==> src/rtl/fifo_uart_pkg.sv <==
// fifo_uart_pkg: shared constants for the FIFO-fed UART transmitter.
// State encoding, parity modes and the parity helper.
package fifo_uart_pkg;

  localparam logic [2:0] S_IDLE   = 3'd0;
  localparam logic [2:0] S_FETCH  = 3'd1;
  localparam logic [2:0] S_WAIT   = 3'd2;
  localparam logic [2:0] S_START  = 3'd3;
  localparam logic [2:0] S_DATA   = 3'd4;
  localparam logic [2:0] S_PARITY = 3'd5;
  localparam logic [2:0] S_STOP   = 3'd6;

  typedef enum logic [2:0] {
    ST_IDLE   = S_IDLE,
    ST_FETCH  = S_FETCH,
    ST_WAIT   = S_WAIT,
    ST_START  = S_START,
    ST_DATA   = S_DATA,
    ST_PARITY = S_PARITY,
    ST_STOP   = S_STOP
  } state_t;

  localparam int PAR_NONE = 0;
  localparam int PAR_EVEN = 1;
  localparam int PAR_ODD  = 2;

  function automatic logic par_bit(
    input logic [7:0] d,
    input int         mode
  );
    return (mode == PAR_ODD) ? ~^d : ^d;
  endfunction

endpackage

==> src/rtl/fifo_uart_tx_baud.sv <==
// uart_baud_gen: bit-period counter for the UART transmitter.
// bit_tick marks the last cycle of each bit period.
module uart_baud_gen #(
  parameter int CLKS_PER_BIT = 16,
  parameter int CW           = 4
) (
  input  logic          clock,
  input  logic          reset_n,
  input  logic          clear,
  output logic          bit_tick,
  output logic [CW-1:0] count
);

  localparam logic [CW-1:0] LAST = CW'(CLKS_PER_BIT - 1);

  logic [CW-1:0] r_cnt;

  // Count 0..CLKS_PER_BIT-1, wrap on every bit boundary, hold 0 while cleared
  always_ff @(posedge clock or negedge reset_n) begin
    if (!reset_n) begin
      r_cnt <= '0;
    end else if (clear || (r_cnt == LAST)) begin
      r_cnt <= '0;
    end else begin
      r_cnt <= r_cnt + 1'b1;
    end
  end

  assign bit_tick = (r_cnt == LAST) && !clear;
  assign count    = r_cnt;

endmodule

==> src/rtl/fifo_uart_tx.sv <==
// fifo_uart_tx: pops bytes from a FIFO and sends them as UART frames.
// Start, 8 data bits LSB-first, optional parity, 1 or 2 stop bits.
module fifo_uart_tx
  import fifo_uart_pkg::*;
#(
  parameter int CLKS_PER_BIT = 16,
  parameter int PARITY       = 0,
  parameter int STOP_BITS    = 1
) (
  input  logic       clock,
  input  logic       reset_n,
  input  logic       enable,
  input  logic       fifo_empty,
  input  logic [7:0] fifo_data,
  output logic       fifo_read_enable,
  output logic       tx,
  output logic       busy,
  output logic       frame_done
);

  localparam int CW = $clog2(CLKS_PER_BIT);
  localparam logic [CW-1:0] PRE_LAST = CW'(CLKS_PER_BIT - 2);
  localparam logic STOP_LAST = 1'(STOP_BITS - 1);

  state_t     r_state;
  logic [7:0] r_shift;
  logic       r_par;
  logic [2:0] r_bit_idx;
  logic       r_stop_cnt;
  logic       r_tx;
  logic       r_busy;
  logic       r_rd;
  logic       r_done;

  logic          w_tick;
  logic [CW-1:0] w_count;
  logic          w_baud_clr;
  logic          w_start;
  logic          w_stop_last;

  assign w_start     = enable && !fifo_empty;
  assign w_stop_last = (r_stop_cnt == STOP_LAST);
  assign w_baud_clr  = (r_state == ST_IDLE) ||
                       (r_state == ST_FETCH) ||
                       (r_state == ST_WAIT);

  uart_baud_gen #(
    .CLKS_PER_BIT(CLKS_PER_BIT),
    .CW          (CW)
  ) u_baud (
    .clock   (clock),
    .reset_n (reset_n),
    .clear   (w_baud_clr),
    .bit_tick(w_tick),
    .count   (w_count)
  );

  // Frame sequencer with registered line, strobe and status outputs
  always_ff @(posedge clock or negedge reset_n) begin
    if (!reset_n) begin
      r_state    <= ST_IDLE;
      r_shift    <= '0;
      r_par      <= 1'b0;
      r_bit_idx  <= '0;
      r_stop_cnt <= 1'b0;
      r_tx       <= 1'b1;
      r_busy     <= 1'b0;
      r_rd       <= 1'b0;
      r_done     <= 1'b0;
    end else begin
      r_rd   <= 1'b0;
      r_done <= 1'b0;
      unique case (r_state)
        ST_IDLE: begin
          r_tx <= 1'b1;
          if (w_start) begin
            r_state <= ST_FETCH;
            r_rd    <= 1'b1;
            r_busy  <= 1'b1;
          end else begin
            r_busy  <= 1'b0;
          end
        end
        ST_FETCH: begin
          r_state <= ST_WAIT;
        end
        ST_WAIT: begin
          r_shift    <= fifo_data;
          r_par      <= par_bit(fifo_data, PARITY);
          r_bit_idx  <= '0;
          r_stop_cnt <= 1'b0;
          r_tx       <= 1'b0;
          r_state    <= ST_START;
        end
        ST_START: begin
          if (w_tick) begin
            r_tx    <= r_shift[0];
            r_shift <= r_shift >> 1;
            r_state <= ST_DATA;
          end
        end
        ST_DATA: begin
          if (w_tick) begin
            if (r_bit_idx == 3'd7) begin
              if (PARITY != PAR_NONE) begin
                r_tx    <= r_par;
                r_state <= ST_PARITY;
              end else begin
                r_tx    <= 1'b1;
                r_state <= ST_STOP;
              end
            end else begin
              r_tx      <= r_shift[0];
              r_shift   <= r_shift >> 1;
              r_bit_idx <= r_bit_idx + 1'b1;
            end
          end
        end
        ST_PARITY: begin
          if (w_tick) begin
            r_tx    <= 1'b1;
            r_state <= ST_STOP;
          end
        end
        ST_STOP: begin
          if (w_stop_last && (w_count == PRE_LAST)) begin
            r_done <= 1'b1;
          end
          if (w_tick) begin
            if (w_stop_last) begin
              r_stop_cnt <= 1'b0;
              if (w_start) begin
                r_state <= ST_FETCH;
                r_rd    <= 1'b1;
              end else begin
                r_state <= ST_IDLE;
                r_busy  <= 1'b0;
              end
            end else begin
              r_stop_cnt <= r_stop_cnt + 1'b1;
            end
          end
        end
        default: begin
          r_state <= ST_IDLE;
          r_tx    <= 1'b1;
          r_busy  <= 1'b0;
        end
      endcase
    end
  end

  assign tx               = r_tx;
  assign busy             = r_busy;
  assign fifo_read_enable = r_rd;
  assign frame_done       = r_done;

endmodule

==> config.mk <==
export PLATFORM = asap7
export DESIGN_NAME = fifo_uart_tx
export DESIGN_NICKNAME = d
export VERILOG_FILES = /design/src/rtl/fifo_uart_pkg.sv /design/src/rtl/fifo_uart_tx_baud.sv /design/src/rtl/fifo_uart_tx.sv
export SDC_FILE = /design/constraint.sdc
export NUM_CORES = 1
export LEC_CHECK = 0
export BUFFER_PORTS_ARGS = -buffer_cell BUFx3_ASAP7_75t_R
export CORE_ASPECT_RATIO = 0.8
export CORE_MARGIN = 0.5
export CORE_UTILIZATION = 40
export CORNER = WC
export CTS_CLUSTER_DIAMETER = 8
export DETAILED_ROUTE_END_ITERATION = 8
export GPL_TIMING_DRIVEN = 0
export SLEW_MARGIN = 10
export SYNTH_ARGS = -nofsm -noshare
export SYNTH_HDL_FRONTEND = slang
export SYNTH_HIERARCHICAL = 1
export SYNTH_MINIMUM_KEEP_SIZE = 0
export SYNTH_SLANG_ARGS = --single-unit
==> constraint.sdc <==
# times in ps, capacitances in fF
create_clock -name clock -period 1120 [get_ports clock]
set_input_delay 336 -clock clock [delete_from_list [all_inputs] [get_ports clock]]
set_output_delay 336 -clock clock [all_outputs]
set_load 2 [all_outputs]
======== Word level (Yosys, flattened, before mapping) ========
Index checks and enable logic that the tools add are counted.
word-level totals
  bits in registers ....................... 23
  latch bits .............................. 0
  RAM bits ................................ 0
  ROM bits ................................ 0
  output and inout port bits .............. 4
  logic and storage cells ................. 88
  memories kept ........................... 0
cells by class
  $add $sub $neg .......................... 3
  multipliers ............................. 0
  divide/modulo/power cells ............... 0
  magnitude comparators ................... 0
  eq/ne operators ......................... 18
  shift operators ......................... 0
  muxes and demuxes ....................... 35
  bitwise logic cells ..................... 3
  reductions and logical operators ........ 20
operators by type and width
  operator                                                               number
  3-bit two-way mux                                                      9
  8-bit two-way mux                                                      3
  8-bit case mux with 3 select lines                                     1
  3-bit case mux with 7 select lines                                     1
  1-bit two-way mux                                                      15
  3-bit equality test, second input constant                             4
  4-bit AND reduction                                                    3
  2-bit != test, second input constant                                   5
  4-bit equality test, second input constant                             2
  2-bit by 1-bit != test with 1-bit output, second input constant        4
  7-bit AND reduction                                                    1
  3-bit by 2-bit equality test with 1-bit output, second input constant  2
  3-bit case mux with 2 select lines                                     1
  1-bit case mux with 5 select lines                                     1
  5-bit OR reduction                                                     1
  4-bit by 1-bit adder with 4-bit output, second input constant          1
  4-bit two-way mux                                                      1
  1-bit case mux with 2 select lines                                     2
  2-bit nonzero test                                                     2
  3-bit by 1-bit adder with 3-bit output, second input constant          1
  3-bit by 1-bit equality test with 1-bit output, second input constant  1
  1-bit logical AND                                                      3
  3-bit zero test                                                        1
  1-bit logical OR                                                       3
  other kinds (8)                                                        11

======== Depth between registers and ports, before layout ========
Gate-level depths: netlist of run 1.
  word-level depth ........................ 7
  gate-level depth with buffers ........... 12
  gate-level depth less buffers ........... 8

======== By module ========
Netlist of run 1, hierarchy kept.
modules (own cells, without submodules)
  module         times used  cells an instance  area each (µm²)  sequential area each (µm²)
  fifo_uart_tx   1           154                20.325           6.823
  uart_baud_gen  1           20                 2.799            1.516

======== Worst setup path before layout of run 1 ========
OpenSTA, ideal clock, no wires.
  path type ............................... reg2reg
  from .................................... register r_state[2]
  to ...................................... register r_shift[1]
  library setup time ...................... 10.9 ps
  arrival ................................. 516.3 ps
  setup slack ............................. 592.8 ps
  stages on the path, launching flop included .. 13
  buffers on the path ..................... 4
  clock period less this slack ............ 527.2 ps
  cell sequence ........................... DFFASRHQNx1 > BUFx3 > INVx4 > BUFx2 > NOR2x1 > OR3x1 > INVx2 > INVx1 > OR4x1 > BUFx6f > AND2x4 > AO32x1 > BUFx3
on the way
  longest elaborated chain between the ends .. 7
  elaborated cells between the ends (all ways) .. 15
  those cells by class .................... eq/ne (7); mux (1); reduce/logical (7)
ends and longest elaborated chain
  item                                                                                      line                                    RTL
  start: declaration                                                                        fifo_uart_tx.sv:25                      state_t r_state;
  start signal: assignment                                                                  fifo_uart_tx.sv:61                      r_state <= ST_IDLE;
  start signal: assignment                                                                  fifo_uart_tx.sv:77                      r_state <= ST_FETCH;
  start signal: assignment                                                                  fifo_uart_tx.sv:85                      r_state <= ST_WAIT;
  3-bit by 1-bit equality test with 1-bit output / 3-bit zero test (equally long branches)  fifo_uart_tx.sv:44, fifo_uart_tx.sv:43
  1-bit logical OR                                                                          fifo_uart_tx.sv:43                      assign w_baud_clr = (r_state == ST_IDLE) ||
  1-bit logical OR *                                                                        fifo_uart_tx.sv:44                      (r_state == ST_FETCH) ||
  via w_baud_clr                                                                            fifo_uart_tx.sv:37                      logic w_baud_clr;
  1-bit zero test *                                                                         fifo_uart_tx_baud.sv:29                 assign bit_tick = (r_cnt == LAST) && !clear;
  1-bit logical AND *                                                                       fifo_uart_tx_baud.sv:29
  via w_tick                                                                                fifo_uart_tx.sv:35                      logic w_tick;
  2-bit by 1-bit != test with 1-bit output (no source line)                                 n/a
  4-bit AND reduction (no source line) *                                                    n/a
  end signal: assignment                                                                    fifo_uart_tx.sv:88                      r_shift <= fifo_data;
  end signal: assignment                                                                    fifo_uart_tx.sv:98                      r_shift <= r_shift >> 1;
  end signal: assignment                                                                    fifo_uart_tx.sv:114                     r_shift <= r_shift >> 1;
  end: declaration                                                                          fifo_uart_tx.sv:26                      logic [7:0] r_shift;
The timed path passes the listed nets; every way through them passes the cells marked *.
A chain may end at the register's enable or synchronous reset.

======== Worst setup path after layout of run 1 ========
  from .................................... register r_busy, in the netlist busy
  to ...................................... output busy
RTL lines
  item                      line                RTL
  start: declaration        fifo_uart_tx.sv:31  logic r_busy;
  start signal: assignment  fifo_uart_tx.sv:67  r_busy <= 1'b0;
  start signal: assignment  fifo_uart_tx.sv:79  r_busy <= 1'b1;
  start signal: assignment  fifo_uart_tx.sv:81  r_busy <= 1'b0;
  end: declaration          fifo_uart_tx.sv:17  output logic busy,
No word-level cell between the ends.

==> results of run 1 <==
-- metal layers --
metal	part of all wire [%]	track usage [%]	wire length, um	up-vias
M7	0	0	0	-
M6	0	0	0	0
M5	1.4	1.26	6	0
M4	7.9	2.18	34	13
M3	46	14.5	197	77
M2	45	20.1	191	947
M1	-	-	-	650
-- power by group through the flow --
stage          sequential [W]  combinational (W)    clock, W
2_1_floorplan       0.0000301          0.0000596           0
3_3_place_gp        0.0000308          0.0000678           0
3_5_place_dp        0.0000307          0.0000677           0
4_1_cts             0.0000302          0.0000678  0.00000787
5_1_grt             0.0000307          0.0000710  0.00000835
6_report            0.0000302          0.0000677  0.00000777
-- critical path, cell delays in order, from the launching register on --
cell	delay (ps)
DFFASRHQNx1	111
INVx1	32
BUFx3	35
-- flip-flops by register name, indices dropped and copies added, names as in the netlist --
signal and count:
r_shift 8, tx 1, u_baud/count 4, frame_done 1, r_state 3, busy 1
r_bit_idx 3, fifo_read_enable 1
-- area by class of cell --
type | instances | area (um^2) | share of cell area [%]
well taps | 50 | 1.46 | 5.40
plain buffers | 18 | 1.60 | 5.94
flip-flops and latches | 22 | 8.34 | 30.9
inverters | 28 | 1.28 | 4.75
tie cells | 22 | 0.962 | 3.57
repair buffers | 15 | 1.31 | 4.86
clock buffers | 3 | 0.219 | 0.810
multi-input cells | 104 | 11.8 | 43.8
-- kinds of logic after synthesis --
group,count (synthesis)
flops,22
simple gates,52
fa+ha+maj,1
compound gates,49
buf+inv,46
xor+xnor,2
other cells,2
-- worst max-delay path by stage --
stage | from | end | slack [ps] | depth (start not counted)
floorplan | r_state[2] | r_shift[1] | 593 | 12
global placement | r_state[2] | r_shift[2] | 550 | 12
detailed placement | r_state[2] | r_shift[6] | 554 | 12
CTS | busy | busy | 533 | 2
global route | r_state[2] | r_shift[6] | 523 | 12
finish | busy | busy | 535 | 2
-- per-stage QoR --
stage               cells  total power [W]
finish                262         0.000106
global route          262         0.000110
CTS                   262         0.000106
detailed placement    259        0.0000984
global placement      259        0.0000987
floorplan             194        0.0000897
-- cell usage after synthesis (2+ instances only) --
master,instances,area share [%]
OA21x2,3,1.3
AO221x1,3,1.9
TIEHIx1,2,0.38
INVx1,26,4.9
NAND2x1,12,4.5
AND5x1,2,1.0
AOI21x1,2,1.0
BUFx6f,2,1.3
AO32x1,8,4.0
BUFx3,10,3.8
AND3x1,4,1.5
NOR2x1,11,4.2
BUFx2,6,1.9
AND2x2,5,1.9
OAI21x1,2,1.0
AO21x1,13,4.9
AO22x1,2,1.1
AO31x2,7,7.1
AND4x1,4,1.8
AOI22x1,6,3.8
DFFASRHQNx1,22,36
OR3x1,8,3.0
==> impl_table.tex, run 1 <==
\begin{tabular}{lr}
\hline
Metric & Value \\
\hline
\multicolumn{2}{l}{\textbf{Yosys}} \\
Most instantiated flip-flop cell in the synthesis netlist & DFFASRHQNx1 \\
Adder and majority cell fraction of the synthesized area & 0.567\% \\
Number of synthesized register bits & 22 \\
Dominant combinational cell family by area after synthesis & compound AO/OA/AOI/OAI gates \\
Cell area after synthesis & 23.1 um\^{}2 \\
Cell count after synthesis & 174 \\
Synth unique cells & 36 \\
Syn avg cell area & 0.133 um\^{}2 \\
Post-synthesis xor/xnor area fraction & 1.45\% \\
Sequential share of the synthesized area & 36.1\% \\
Share of the synthesized area in compound gates (AO/OA/AOI/OAI) & 28.1\% \\
Simple-gate portion of the synthesized area & 21.0\% \\
Share of flip-flops with an asynchronous set or reset & 100\% \\
Number of warnings issued by yosys & 33 \\
\multicolumn{2}{l}{\textbf{Floorplanning}} \\
Die width & 9.50 um \\
I/O Pins & 16 \\
Initial Util & 40.7\% \\
Die Outline Area & 74.1 um\^{}2 \\
Height of the chip & 7.80 um \\
Cell Rows & 25 \\
Area of the core & 56.9 um\^{}2 \\
\multicolumn{2}{l}{\textbf{Timing}} \\
PnR worst setup slack & 535 ps \\
Slew Limit Headroom & 61.7\% \\
Final count of negative-setup-slack endpoints & 0 \\
RSZ-0062 raised after global routing & false \\
Shortest clock period the worst path allows after layout & 585 ps \\
Worst Clk Skew & 7.23 ps \\
Max Slew Vio Count & 0 \\
Tightest Pin Transition & 122 ps \\
Peak clock frequency supported by timing & 1.71 GHz \\
Post-route worst hold slack & 99.6 ps \\
Final period utilization & 52.2\% \\
Final sum of negative setup slack & 0 ps \\
Final hold violation count & 0 \\
\multicolumn{2}{l}{\textbf{Pwr}} \\
Leakage dissipation & 276 nW \\
PD cells & 3910 nW/um\^{}2 \\
Internal power component & 0.0000609 W \\
Psw & 0.0000445 W \\
Clock Power Share & 7.4\% \\
Switching power share of the total & 42.1\% \\
Share of total power in sequential cells & 28.6\% \\
Combinational power share & 64.1\% \\
Peak VDD IR & 0.825 mV \\
\multicolumn{2}{l}{\textbf{GRT}} \\
Global-route congestion overflow total & 0 \\
Vias in the first global route & 1,479 \\
Pin count of the biggest net entering global routing & 23 \\
Total track usage & 7.79\% \\
First-pass GRT wire length & 713 um \\
\multicolumn{2}{l}{\textbf{Placed design}} \\
Port Buffer Count & 15 \\
Detailed placement HPWL & 301 um \\
Dpl ws & 554 ps \\
RD Place Congestion & 0.523 \\
Instance area at placement & 26.8 um\^{}2 \\
\multicolumn{2}{l}{\textbf{Detailed routing}} \\
Via count & 1,687 \\
Iteration-0 DRC count of the detailed router & 35 \\
Length of the first detailed-routing pass in iterations & 2 \\
Routed Antenna Nets & 0 \\
Vias per inst & 6.44 \\
Average wire per standard cell & 1.64 um \\
Number of remaining DRC errors & 0 \\
Total wire length after detailed routing & 429 um \\
\multicolumn{2}{l}{\textbf{CTS}} \\
Clock tree buffer depth & 2 \\
Number of buffers added by the clock tree synthesis step & 3 \\
Number of buffers added for setup after CTS & 0 \\
CTS hold repair buffers & 0 \\
Clock tree sinks & 22 \\
Root buffer selected by CTS & BUFx2 \\
Number of gates resized after cts & 0 \\
Clock tree from TritonCTS & done \\
Clock transition time at the flip-flop clock pins of the worst setup and hold paths & 60 ps \\
Number of H-tree branching levels & 1 \\
Clock latency reported for the late side of the worst-skew pair & 72 ps \\
\multicolumn{2}{l}{\textbf{Layout}} \\
Leading cell type in the layout, fill and taps excluded & INVx1 \\
Top library cells by usage in the layout, fill and taps aside & 26 x INVx1, 25 x BUFx3, 22 x DFFASRHQNx1, 22 x TIEHIx1, 13 x AO21x1 \\
Filler Cells Inserted & 334 \\
Core utilization of the finished layout & 47.5\% \\
Share of layout cells above drive strength 1 & 29.2\% \\
Area overhead of the layout relative to synthesis & 16.7\% \\
Count of antenna diodes in the layout & 0 \\
Final std cell area, no fill & 27.0 um\^{}2 \\
Total number of nets in the final design & 226 \\
\multicolumn{2}{l}{\textbf{Hold path}} \\
Source of the worst hold timing path & r\_shift[6] \\
Type of the most critical hold path & reg2reg \\
End point of the worst hold path & r\_shift[5] \\
WHS Path Cells & 2 \\
\multicolumn{2}{l}{\textbf{Status}} \\
Outcome & completed \\
\multicolumn{2}{l}{\textbf{Critical path}} \\
Worst flop-to-flop path startpoint & r\_state[2] \\
Capture point of the worst reg-to-reg path & r\_shift[6] \\
Critical Path Start Type & register \\
Reg-to-reg setup timing slack & 544 ps \\
Worst Reg-to-Reg Cells & 12 \\
Category of the critical setup timing path & reg2out \\
Crit path capture type & output port \\
Worst-path maximum fanout & 3 \\
Required time of the critical path & 784 ps \\
Arrival time at the worst endpoint & 249 ps \\
\multicolumn{2}{l}{\textbf{Run}} \\
Max-cap violation count & 0 \\
\hline
\end{tabular}
Note: power is estimated with default switching activity, not from simulation.
==> inputs of run 2 (changes only) <==
--- a/config.mk
+++ b/config.mk
@@ -5,6 +5,7 @@
 export SDC_FILE = /design/constraint.sdc
 export NUM_CORES = 1
 export LEC_CHECK = 0
+export ABC_AREA = 1
 export BUFFER_PORTS_ARGS = -buffer_cell BUFx3_ASAP7_75t_R
 export CORE_ASPECT_RATIO = 0.8
 export CORE_MARGIN = 0.5
==> constraint.sdc (replaced) <==
# times in ps, capacitances in fF
create_clock -name clock -period 540 [get_ports clock]
set_input_delay 162 -clock clock [delete_from_list [all_inputs] [get_ports clock]]
set_output_delay 162 -clock clock [all_outputs]
set_load 2 [all_outputs]
==> run 2 against run 1 <==
Worst setup slack got worse by 500 ps. Utilization increased by 1.7 points. Sequential cell count unchanged. Synthesized cell count increased by 5.7%. Die area increased by 4.7%. Routed wire length decreased by 15%. Clock skew increased by 0.82 ps. Critical path type is now reg2reg.
==> impl_table.tex, run 2 <==
\begin{tabular}{lr}
\hline
Metric & Value \\
\hline
\multicolumn{2}{l}{\textbf{Status}} \\
Outcome & completed \\
\multicolumn{2}{l}{\textbf{Detailed routing}} \\
Vias per inst & 5.64 \\
Length of the first detailed-routing pass in iterations & 2 \\
Number of remaining DRC errors & 0 \\
Average wire per standard cell & 1.31 um \\
Total wire length after detailed routing & 363 um \\
Routed Antenna Nets & 0 \\
Via count & 1,562 \\
Iteration-0 DRC count of the detailed router & 8 \\
\multicolumn{2}{l}{\textbf{Timing}} \\
PnR worst setup slack & 38.1 ps \\
Worst Clk Skew & 8.05 ps \\
RSZ-0062 raised after global routing & false \\
Max Slew Vio Count & 0 \\
Tightest Pin Transition & 151 ps \\
Peak clock frequency supported by timing & 1.99 GHz \\
Slew Limit Headroom & 52.9\% \\
Final period utilization & 92.9\% \\
Final hold violation count & 0 \\
Shortest clock period the worst path allows after layout & 502 ps \\
Final count of negative-setup-slack endpoints & 0 \\
\multicolumn{2}{l}{\textbf{Critical path}} \\
Required time of the critical path & 584 ps \\
CP bufs+invs & 5 \\
Worst flop-to-flop path startpoint & r\_state[2] \\
Peak per-stage delay on the critical path & 110 ps \\
Crit path capture type & register \\
Reg-to-reg setup timing slack & 38 ps \\
Capture point of the worst reg-to-reg path & r\_shift[7] \\
Worst Reg-to-Reg Cells & 10 \\
Cells along the critical path & BUFx12f > INVx4 > NOR2x1 > INVx3 > AND4x2 > BUFx6f > BUFx2 > AOI21x1 > NOR2x1 > OAI21x1 \\
Library cell appearing most often on the critical path & NOR2x1 \\
Category of the critical setup timing path & reg2reg \\
Slowest cell on crit path & DFFASRHQNx1 \\
Critical Path Start Type & register \\
Worst-path maximum fanout & 9 \\
Delay-heaviest family, CP & buffers and inverters \\
Arrival time at the worst endpoint & 546 ps \\
\multicolumn{2}{l}{\textbf{Yosys}} \\
Cell with the most instances after synthesis & OAI21x1 \\
Share of flip-flops with an asynchronous set or reset & 100\% \\
Cell count after synthesis & 184 \\
Sequential share of the synthesized area & 34.3\% \\
Share of the synthesized area in the top cell type & 34.3\% \\
Most instantiated flip-flop cell in the synthesis netlist & DFFASRHQNx1 \\
Cells taking the most area after synthesis & DFFASRHQNx1 34\%, OAI21x1 20\%, NAND3x1 6.6\% \\
Number of synthesized register bits & 22 \\
Yosys top cell by area & DFFASRHQNx1 \\
Synth unique cells & 27 \\
Syn avg cell area & 0.132 um\^{}2 \\
Top cell types by occurrence after synthesis & 42 x OAI21x1, 33 x INVx1, 22 x DFFASRHQNx1 \\
Cell area after synthesis & 24.3 um\^{}2 \\
Number of warnings issued by yosys & 33 \\
\multicolumn{2}{l}{\textbf{CTS}} \\
Number of buffers added by the clock tree synthesis step & 3 \\
Clock transition time at the flip-flop clock pins of the worst setup and hold paths & 64 ps \\
Root buffer selected by CTS & BUFx2 \\
Clock tree buffer depth & 2 \\
Clock latency reported for the late side of the worst-skew pair & 74 ps \\
Clock tree from TritonCTS & done \\
Clock tree sinks & 22 \\
Number of H-tree branching levels & 1 \\
\multicolumn{2}{l}{\textbf{Layout}} \\
Register name with the most flops & r\_shift \\
Total number of nets in the final design & 240 \\
Share of layout cells above drive strength 1 & 22.5\% \\
Filler Cells Inserted & 328 \\
Finished Layout Cells & 277 \\
Leading cell type in the layout, fill and taps excluded & OAI21x1 \\
FF+latch area & 8.34 um\^{}2 \\
Top library cells by usage in the layout, fill and taps aside & 42 x OAI21x1, 33 x INVx1, 22 x DFFASRHQNx1, 22 x TIEHIx1, 18 x NAND2x1 \\
Count of antenna diodes in the layout & 0 \\
Footprint of the multi-input gates & 13.0 um\^{}2 \\
Area overhead of the layout relative to synthesis & 17.7\% \\
Number of flip-flops under the largest register name & 8 \\
\multicolumn{2}{l}{\textbf{Floorplanning}} \\
Die width & 9.72 um \\
Cell Rows & 25 \\
Area of the core & 58.3 um\^{}2 \\
I/O Pins & 16 \\
Die Outline Area & 77.6 um\^{}2 \\
Height of the chip & 7.98 um \\
Initial Util & 41.8\% \\
\multicolumn{2}{l}{\textbf{Hold path}} \\
Type of the most critical hold path & reg2reg \\
Source of the worst hold timing path & r\_shift[7] \\
WHS Path Cells & 1 \\
End point of the worst hold path & r\_shift[7] \\
\multicolumn{2}{l}{\textbf{Pwr}} \\
Power Total & 0.000262 W \\
Leakage dissipation & 286 nW \\
Peak VDD IR & 2.10 mV \\
PD cells & 9160 nW/um\^{}2 \\
\multicolumn{2}{l}{\textbf{GRT}} \\
Pin count of the biggest net entering global routing & 23 \\
Global-route congestion overflow total & 0 \\
First-pass GRT wire length & 648 um \\
Vias in the first global route & 1,493 \\
Total track usage & 6.65\% \\
\multicolumn{2}{l}{\textbf{Placed design}} \\
Port Buffer Count & 15 \\
Cell count after placement & 269 \\
RD Place Congestion & 0.526 \\
Dpl ws & -4.63 ps \\
Detailed placement HPWL & 277 um \\
\multicolumn{2}{l}{\textbf{Run}} \\
Max-cap violation count & 0 \\
\hline
\end{tabular}
-- run 2: changes by cell type in the layout (fill, tap and decap cells not counted), sizes merged, moves of 11 or more --
cell	before	now
OAI21	2	42
INV	28	41
AO21	13	1
NAND3	0	11
-- run 2: worst max-delay path by stage --
| stage | from | endpoint | slack, ps | cells past startpoint |
|---|---|---|---|---|
| 6_report | r_state[2] | r_shift[7] | 38 | 10 |
| 5_1_grt | r_state[2] | r_shift[7] | 22 | 10 |
| 4_1_cts | r_state[2] | r_state[0] | 9 | 11 |
| 3_5_place_dp | r_state[1] | r_state[0] | -5 | 12 |
| 3_3_place_gp | r_state[1] | r_state[0] | -8 | 12 |
| 2_1_floorplan | r_state[1] | r_state[0] | 33 | 12 |
-- run 2: cells by family after synthesis --
kind of cell	after synthesis	share of synthesized area [%]
buf+inv	46	12.2
flops	22	34.3
compound gates	53	25.2
other cells	2	0.359
simple gates	61	28.0
-- run 2: per-stage QoR --
step	hold WS, ps	cell area [um^2]	TNS (ps)	utilization [%]
6_report	81.5	28.6	0	49.1
5_1_grt	84.1	28.6	0	49.1
2_1_floorplan	79.3	25.2	0	-
4_1_cts	81.1	28.2	0	48.4
3_5_place_dp	82.9	28.0	-7.97	48.0
3_3_place_gp	81.6	28.0	-14.5	48.0
-- run 2: per-layer routing --
layer	GRT usage, %	wire length [um]	vias to the layer above	part of all wire, %
M4	2.21	21	13	5.8
M2	15.8	164	869	45
M1	-	-	639	-
M7	0	0	-	0
M6	0	0	0	0
M5	1.17	5	0	1.4
M3	12.9	172	41	47
-- run 2: layout make-up --
| type | instances | share of cell area (%) |
|---|---|---|
| clock inverters | 1 | 0.254 |
| repair buffers | 20 | 6.11 |
| clock buffers | 3 | 0.763 |
| flip-flops and latches | 22 | 29.1 |
| multi-input cells | 114 | 45.2 |
| well taps | 50 | 5.09 |
| tie cells | 22 | 3.36 |
| inverters | 40 | 6.97 |
| plain buffers | 5 | 3.10 |
-- run 2: power breakdown --
group / leakage [nW] / internal, W / switching [W]
Sequential: 49.6 / 0.0000570 / 0.0000102
Clock: 3.89 / 0.00000517 / 0.0000123
Combinational: 232 / 0.0000655 / 0.000112
Total: 286 / 0.000128 / 0.000134
-- run 2: what timing repair did --
action | 4_1_cts | 5_1_grt
hold buffers | 0 | 0
setup endpoints to repair | 2 | 2
setup buffers | 0 | 5
pin swaps | 0 | 0
hold endpoints to repair | 0 | 0
gates resized for setup | 0 | 0
==> inputs of run 3 (changes only) <==
--- a/config.mk
+++ b/config.mk
@@ -5,15 +5,16 @@
 export SDC_FILE = /design/constraint.sdc
 export NUM_CORES = 1
 export LEC_CHECK = 0
-export ABC_AREA = 1
 export BUFFER_PORTS_ARGS = -buffer_cell BUFx3_ASAP7_75t_R
 export CORE_ASPECT_RATIO = 0.8
 export CORE_MARGIN = 0.5
 export CORE_UTILIZATION = 40
 export CORNER = WC
+export CTS_BUF_LIST = BUFx8_ASAP7_75t_R
 export CTS_CLUSTER_DIAMETER = 8
 export DETAILED_ROUTE_END_ITERATION = 8
 export GPL_TIMING_DRIVEN = 0
+export SKIP_LAST_GASP = 1
 export SLEW_MARGIN = 10
 export SYNTH_ARGS = -nofsm -noshare
 export SYNTH_HDL_FRONTEND = slang
==> run 3 against run 2 <==
Sequential cell count unchanged. First-iteration DRC count rose to 4.1 times the previous value. Non-clock buffer count up 10. Sequential share of layout area up 1.1 points. Worst setup slack worse by 21 ps. Global-route usage up 1.2 points. Die area down 4.5%. Clock-buffer cell count unchanged. Clock skew down 5.7 ps. Critical endpoint is now r_shift[6]. Largest cell class unchanged.
==> impl_table.tex, run 3 (synthesis gave the netlist of run 1 again) <==
\begin{tabular}{lr}
\hline
Metric & Value \\
\hline
\multicolumn{2}{l}{\textbf{Status}} \\
Outcome & completed \\
\multicolumn{2}{l}{\textbf{Floorplanning}} \\
Cell Rows & 25 \\
Area of the core & 56.9 um\^{}2 \\
Die Outline Area & 74.1 um\^{}2 \\
Height of the chip & 7.80 um \\
Die width & 9.50 um \\
Initial Util & 40.7\% \\
I/O Pins & 16 \\
\multicolumn{2}{l}{\textbf{Detailed routing}} \\
Total wire length after detailed routing & 432 um \\
Vias per inst & 6.40 \\
Via count & 1,690 \\
Routed Antenna Nets & 0 \\
Iteration-0 DRC count of the detailed router & 33 \\
Number of remaining DRC errors & 0 \\
Average wire per standard cell & 1.64 um \\
Length of the first detailed-routing pass in iterations & 2 \\
\multicolumn{2}{l}{\textbf{CTS}} \\
Clock tree from TritonCTS & done \\
Clock tree sinks & 22 \\
Clock latency reported for the late side of the worst-skew pair & 64 ps \\
Number of buffers added by the clock tree synthesis step & 3 \\
Clock transition time at the flip-flop clock pins of the worst setup and hold paths & 24 ps \\
Root buffer selected by CTS & BUFx8 \\
CTS hold repair buffers & 0 \\
Number of H-tree branching levels & 1 \\
Clock tree buffer depth & 2 \\
\multicolumn{2}{l}{\textbf{Timing}} \\
Slew Limit Headroom & 63.6\% \\
Max Slew Vio Count & 0 \\
Final count of negative-setup-slack endpoints & 0 \\
Peak clock frequency supported by timing & 1.91 GHz \\
Worst Clk Skew & 2.33 ps \\
Final period utilization & 96.8\% \\
Post-route worst hold slack & 107 ps \\
Final hold violation count & 0 \\
Tightest Pin Transition & 116 ps \\
Final sum of negative setup slack & 0 ps \\
RSZ-0062 raised after global routing & false \\
Shortest clock period the worst path allows after layout & 523 ps \\
\multicolumn{2}{l}{\textbf{Critical path}} \\
Cells along the critical path & BUFx6f > INVx5 > BUFx6f > NOR2x1 > OR3x1 > INVx2 > INVx2 > OR4x1 > BUFx6f > AND2x4 > AO32x1 > BUFx3 \\
Crit path capture type & register \\
Worst-path maximum fanout & 10 \\
Required time of the critical path & 599 ps \\
Worst flop-to-flop path startpoint & r\_state[2] \\
Worst Reg-to-Reg Cells & 12 \\
CP bufs+invs & 7 \\
Category of the critical setup timing path & reg2reg \\
Peak per-stage delay on the critical path & 93 ps \\
Arrival time at the worst endpoint & 582 ps \\
Delay-heaviest family, CP & buffers and inverters \\
Capture point of the worst reg-to-reg path & r\_shift[6] \\
Critical Path Start Type & register \\
Reg-to-reg setup timing slack & 17 ps \\
Slowest cell on crit path & DFFASRHQNx1 \\
Library cell appearing most often on the critical path & BUFx6f \\
\multicolumn{2}{l}{\textbf{Layout}} \\
Share of layout cells above drive strength 1 & 30.4\% \\
Count of antenna diodes in the layout & 0 \\
Footprint of the multi-input gates & 11.8 um\^{}2 \\
Number of flip-flops under the largest register name & 8 \\
FF+latch area & 8.34 um\^{}2 \\
Filler Cells Inserted & 335 \\
Finished Layout Cells & 264 \\
Area overhead of the layout relative to synthesis & 19.4\% \\
Leading cell type in the layout, fill and taps excluded & INVx1 \\
Total number of nets in the final design & 228 \\
Top library cells by usage in the layout, fill and taps aside & 25 x INVx1, 24 x BUFx3, 22 x DFFASRHQNx1, 22 x TIEHIx1, 13 x AO21x1 \\
Register name with the most flops & r\_shift \\
\multicolumn{2}{l}{\textbf{GRT}} \\
Total track usage & 7.80\% \\
Pin count of the biggest net entering global routing & 23 \\
First-pass GRT wire length & 716 um \\
Global-route congestion overflow total & 0 \\
Vias in the first global route & 1,482 \\
\multicolumn{2}{l}{\textbf{Placed design}} \\
RD Place Congestion & 0.523 \\
Port Buffer Count & 15 \\
Cell count after placement & 259 \\
Detailed placement HPWL & 301 um \\
\multicolumn{2}{l}{\textbf{Pwr}} \\
Share of total power in sequential cells & 26.9\% \\
Leakage dissipation & 295 nW \\
PD cells & 8380 nW/um\^{}2 \\
Clock Power Share & 11.6\% \\
Peak VDD IR & 1.88 mV \\
Switching power share of the total & 40.2\% \\
Psw & 0.0000930 W \\
Internal power component & 0.000138 W \\
Combinational power share & 61.4\% \\
\multicolumn{2}{l}{\textbf{Hold path}} \\
WHS Path Cells & 2 \\
Type of the most critical hold path & reg2reg \\
Source of the worst hold timing path & r\_shift[6] \\
End point of the worst hold path & r\_shift[5] \\
\multicolumn{2}{l}{\textbf{Run}} \\
Max-cap violation count & 0 \\
\hline
\end{tabular}
==> run 3: changes by cell type in the layout (fill, tap and decap cells not counted), sizes merged, moves of 6 or more <==
cell	delta
AO32	+8
AO31	+7
NOR2	-8
INV	-13
AOI22	+6
NAND2	-8
OAI21	-40
NAND3	-11
AO21	+12
OR3	+6
BUF	+10
==> run 3: how the worst max path moves through the flow <==
stage,endpoint,startpoint,cells past startpoint
2_1_floorplan,r_shift[1],r_state[2],12
3_3_place_gp,r_shift[2],r_state[2],12
3_5_place_dp,r_shift[6],r_state[2],12
4_1_cts,r_shift[6],r_state[2],12
5_1_grt,r_shift[6],r_state[2],12
6_report,r_shift[6],r_state[2],12
==> run 3: power by group through the flow <==
stage / combinational [W] / clock, W / sequential, W
3_5_place_dp: 0.000140 / 0 / 0.0000637
5_1_grt: 0.000149 / 0.0000283 / 0.0000633
2_1_floorplan: 0.000123 / 0 / 0.0000624
4_1_cts: 0.000142 / 0.0000271 / 0.0000624
6_report: 0.000142 / 0.0000269 / 0.0000623
3_3_place_gp: 0.000140 / 0 / 0.0000639
==> run 3: final cells by class <==
cell class / count / share of cell area, %
multi-input combinational: 104 / 42.8
clock buffer: 3 / 1.90
timing repair buffer: 17 / 5.28
buffer: 18 / 6.29
tie: 22 / 3.49
sequential: 22 / 30.2
tap: 50 / 5.28
inverter: 28 / 4.75
==> run 3: layer usage <==
metal	GRT usage, %	routed length (um)
M2	20.3	200
M7	0	0
M5	1.26	5
M6	0	0
M4	2.18	29
M3	14.3	196
==> run 3: what timing repair did <==
action / in CTS / in global routing
resized for setup: 4 / 2
gates cloned: 0 / 0
setup endpoints to repair: 7 / 7
setup buffers: 1 / 1
==> run 3: per-stage QoR <==
step                worst slack (ps)  util, %  instance area [um^2]  power (W)
detailed placement             -26.0     47.1                  26.8   0.000204
global placement               -29.9     47.1                  26.8   0.000204
finish                          17.2     48.5                  27.6   0.000231
floorplan                       12.8        -                  24.0   0.000186
CTS                             1.54     48.3                  27.5   0.000232
global route                   0.203     48.5                  27.6   0.000241
==> run 3: worst reg2reg max path, stage delays in order (launching register included) <==
cell	delay [ps]
DFFASRHQNx1	93
BUFx6f	37
INVx5	21
BUFx6f	36
NOR2x1	23
OR3x1	50
INVx2	21
INVx2	20
OR4x1	61
BUFx6f	39
AND2x4	41
AO32x1	48
BUFx3	28
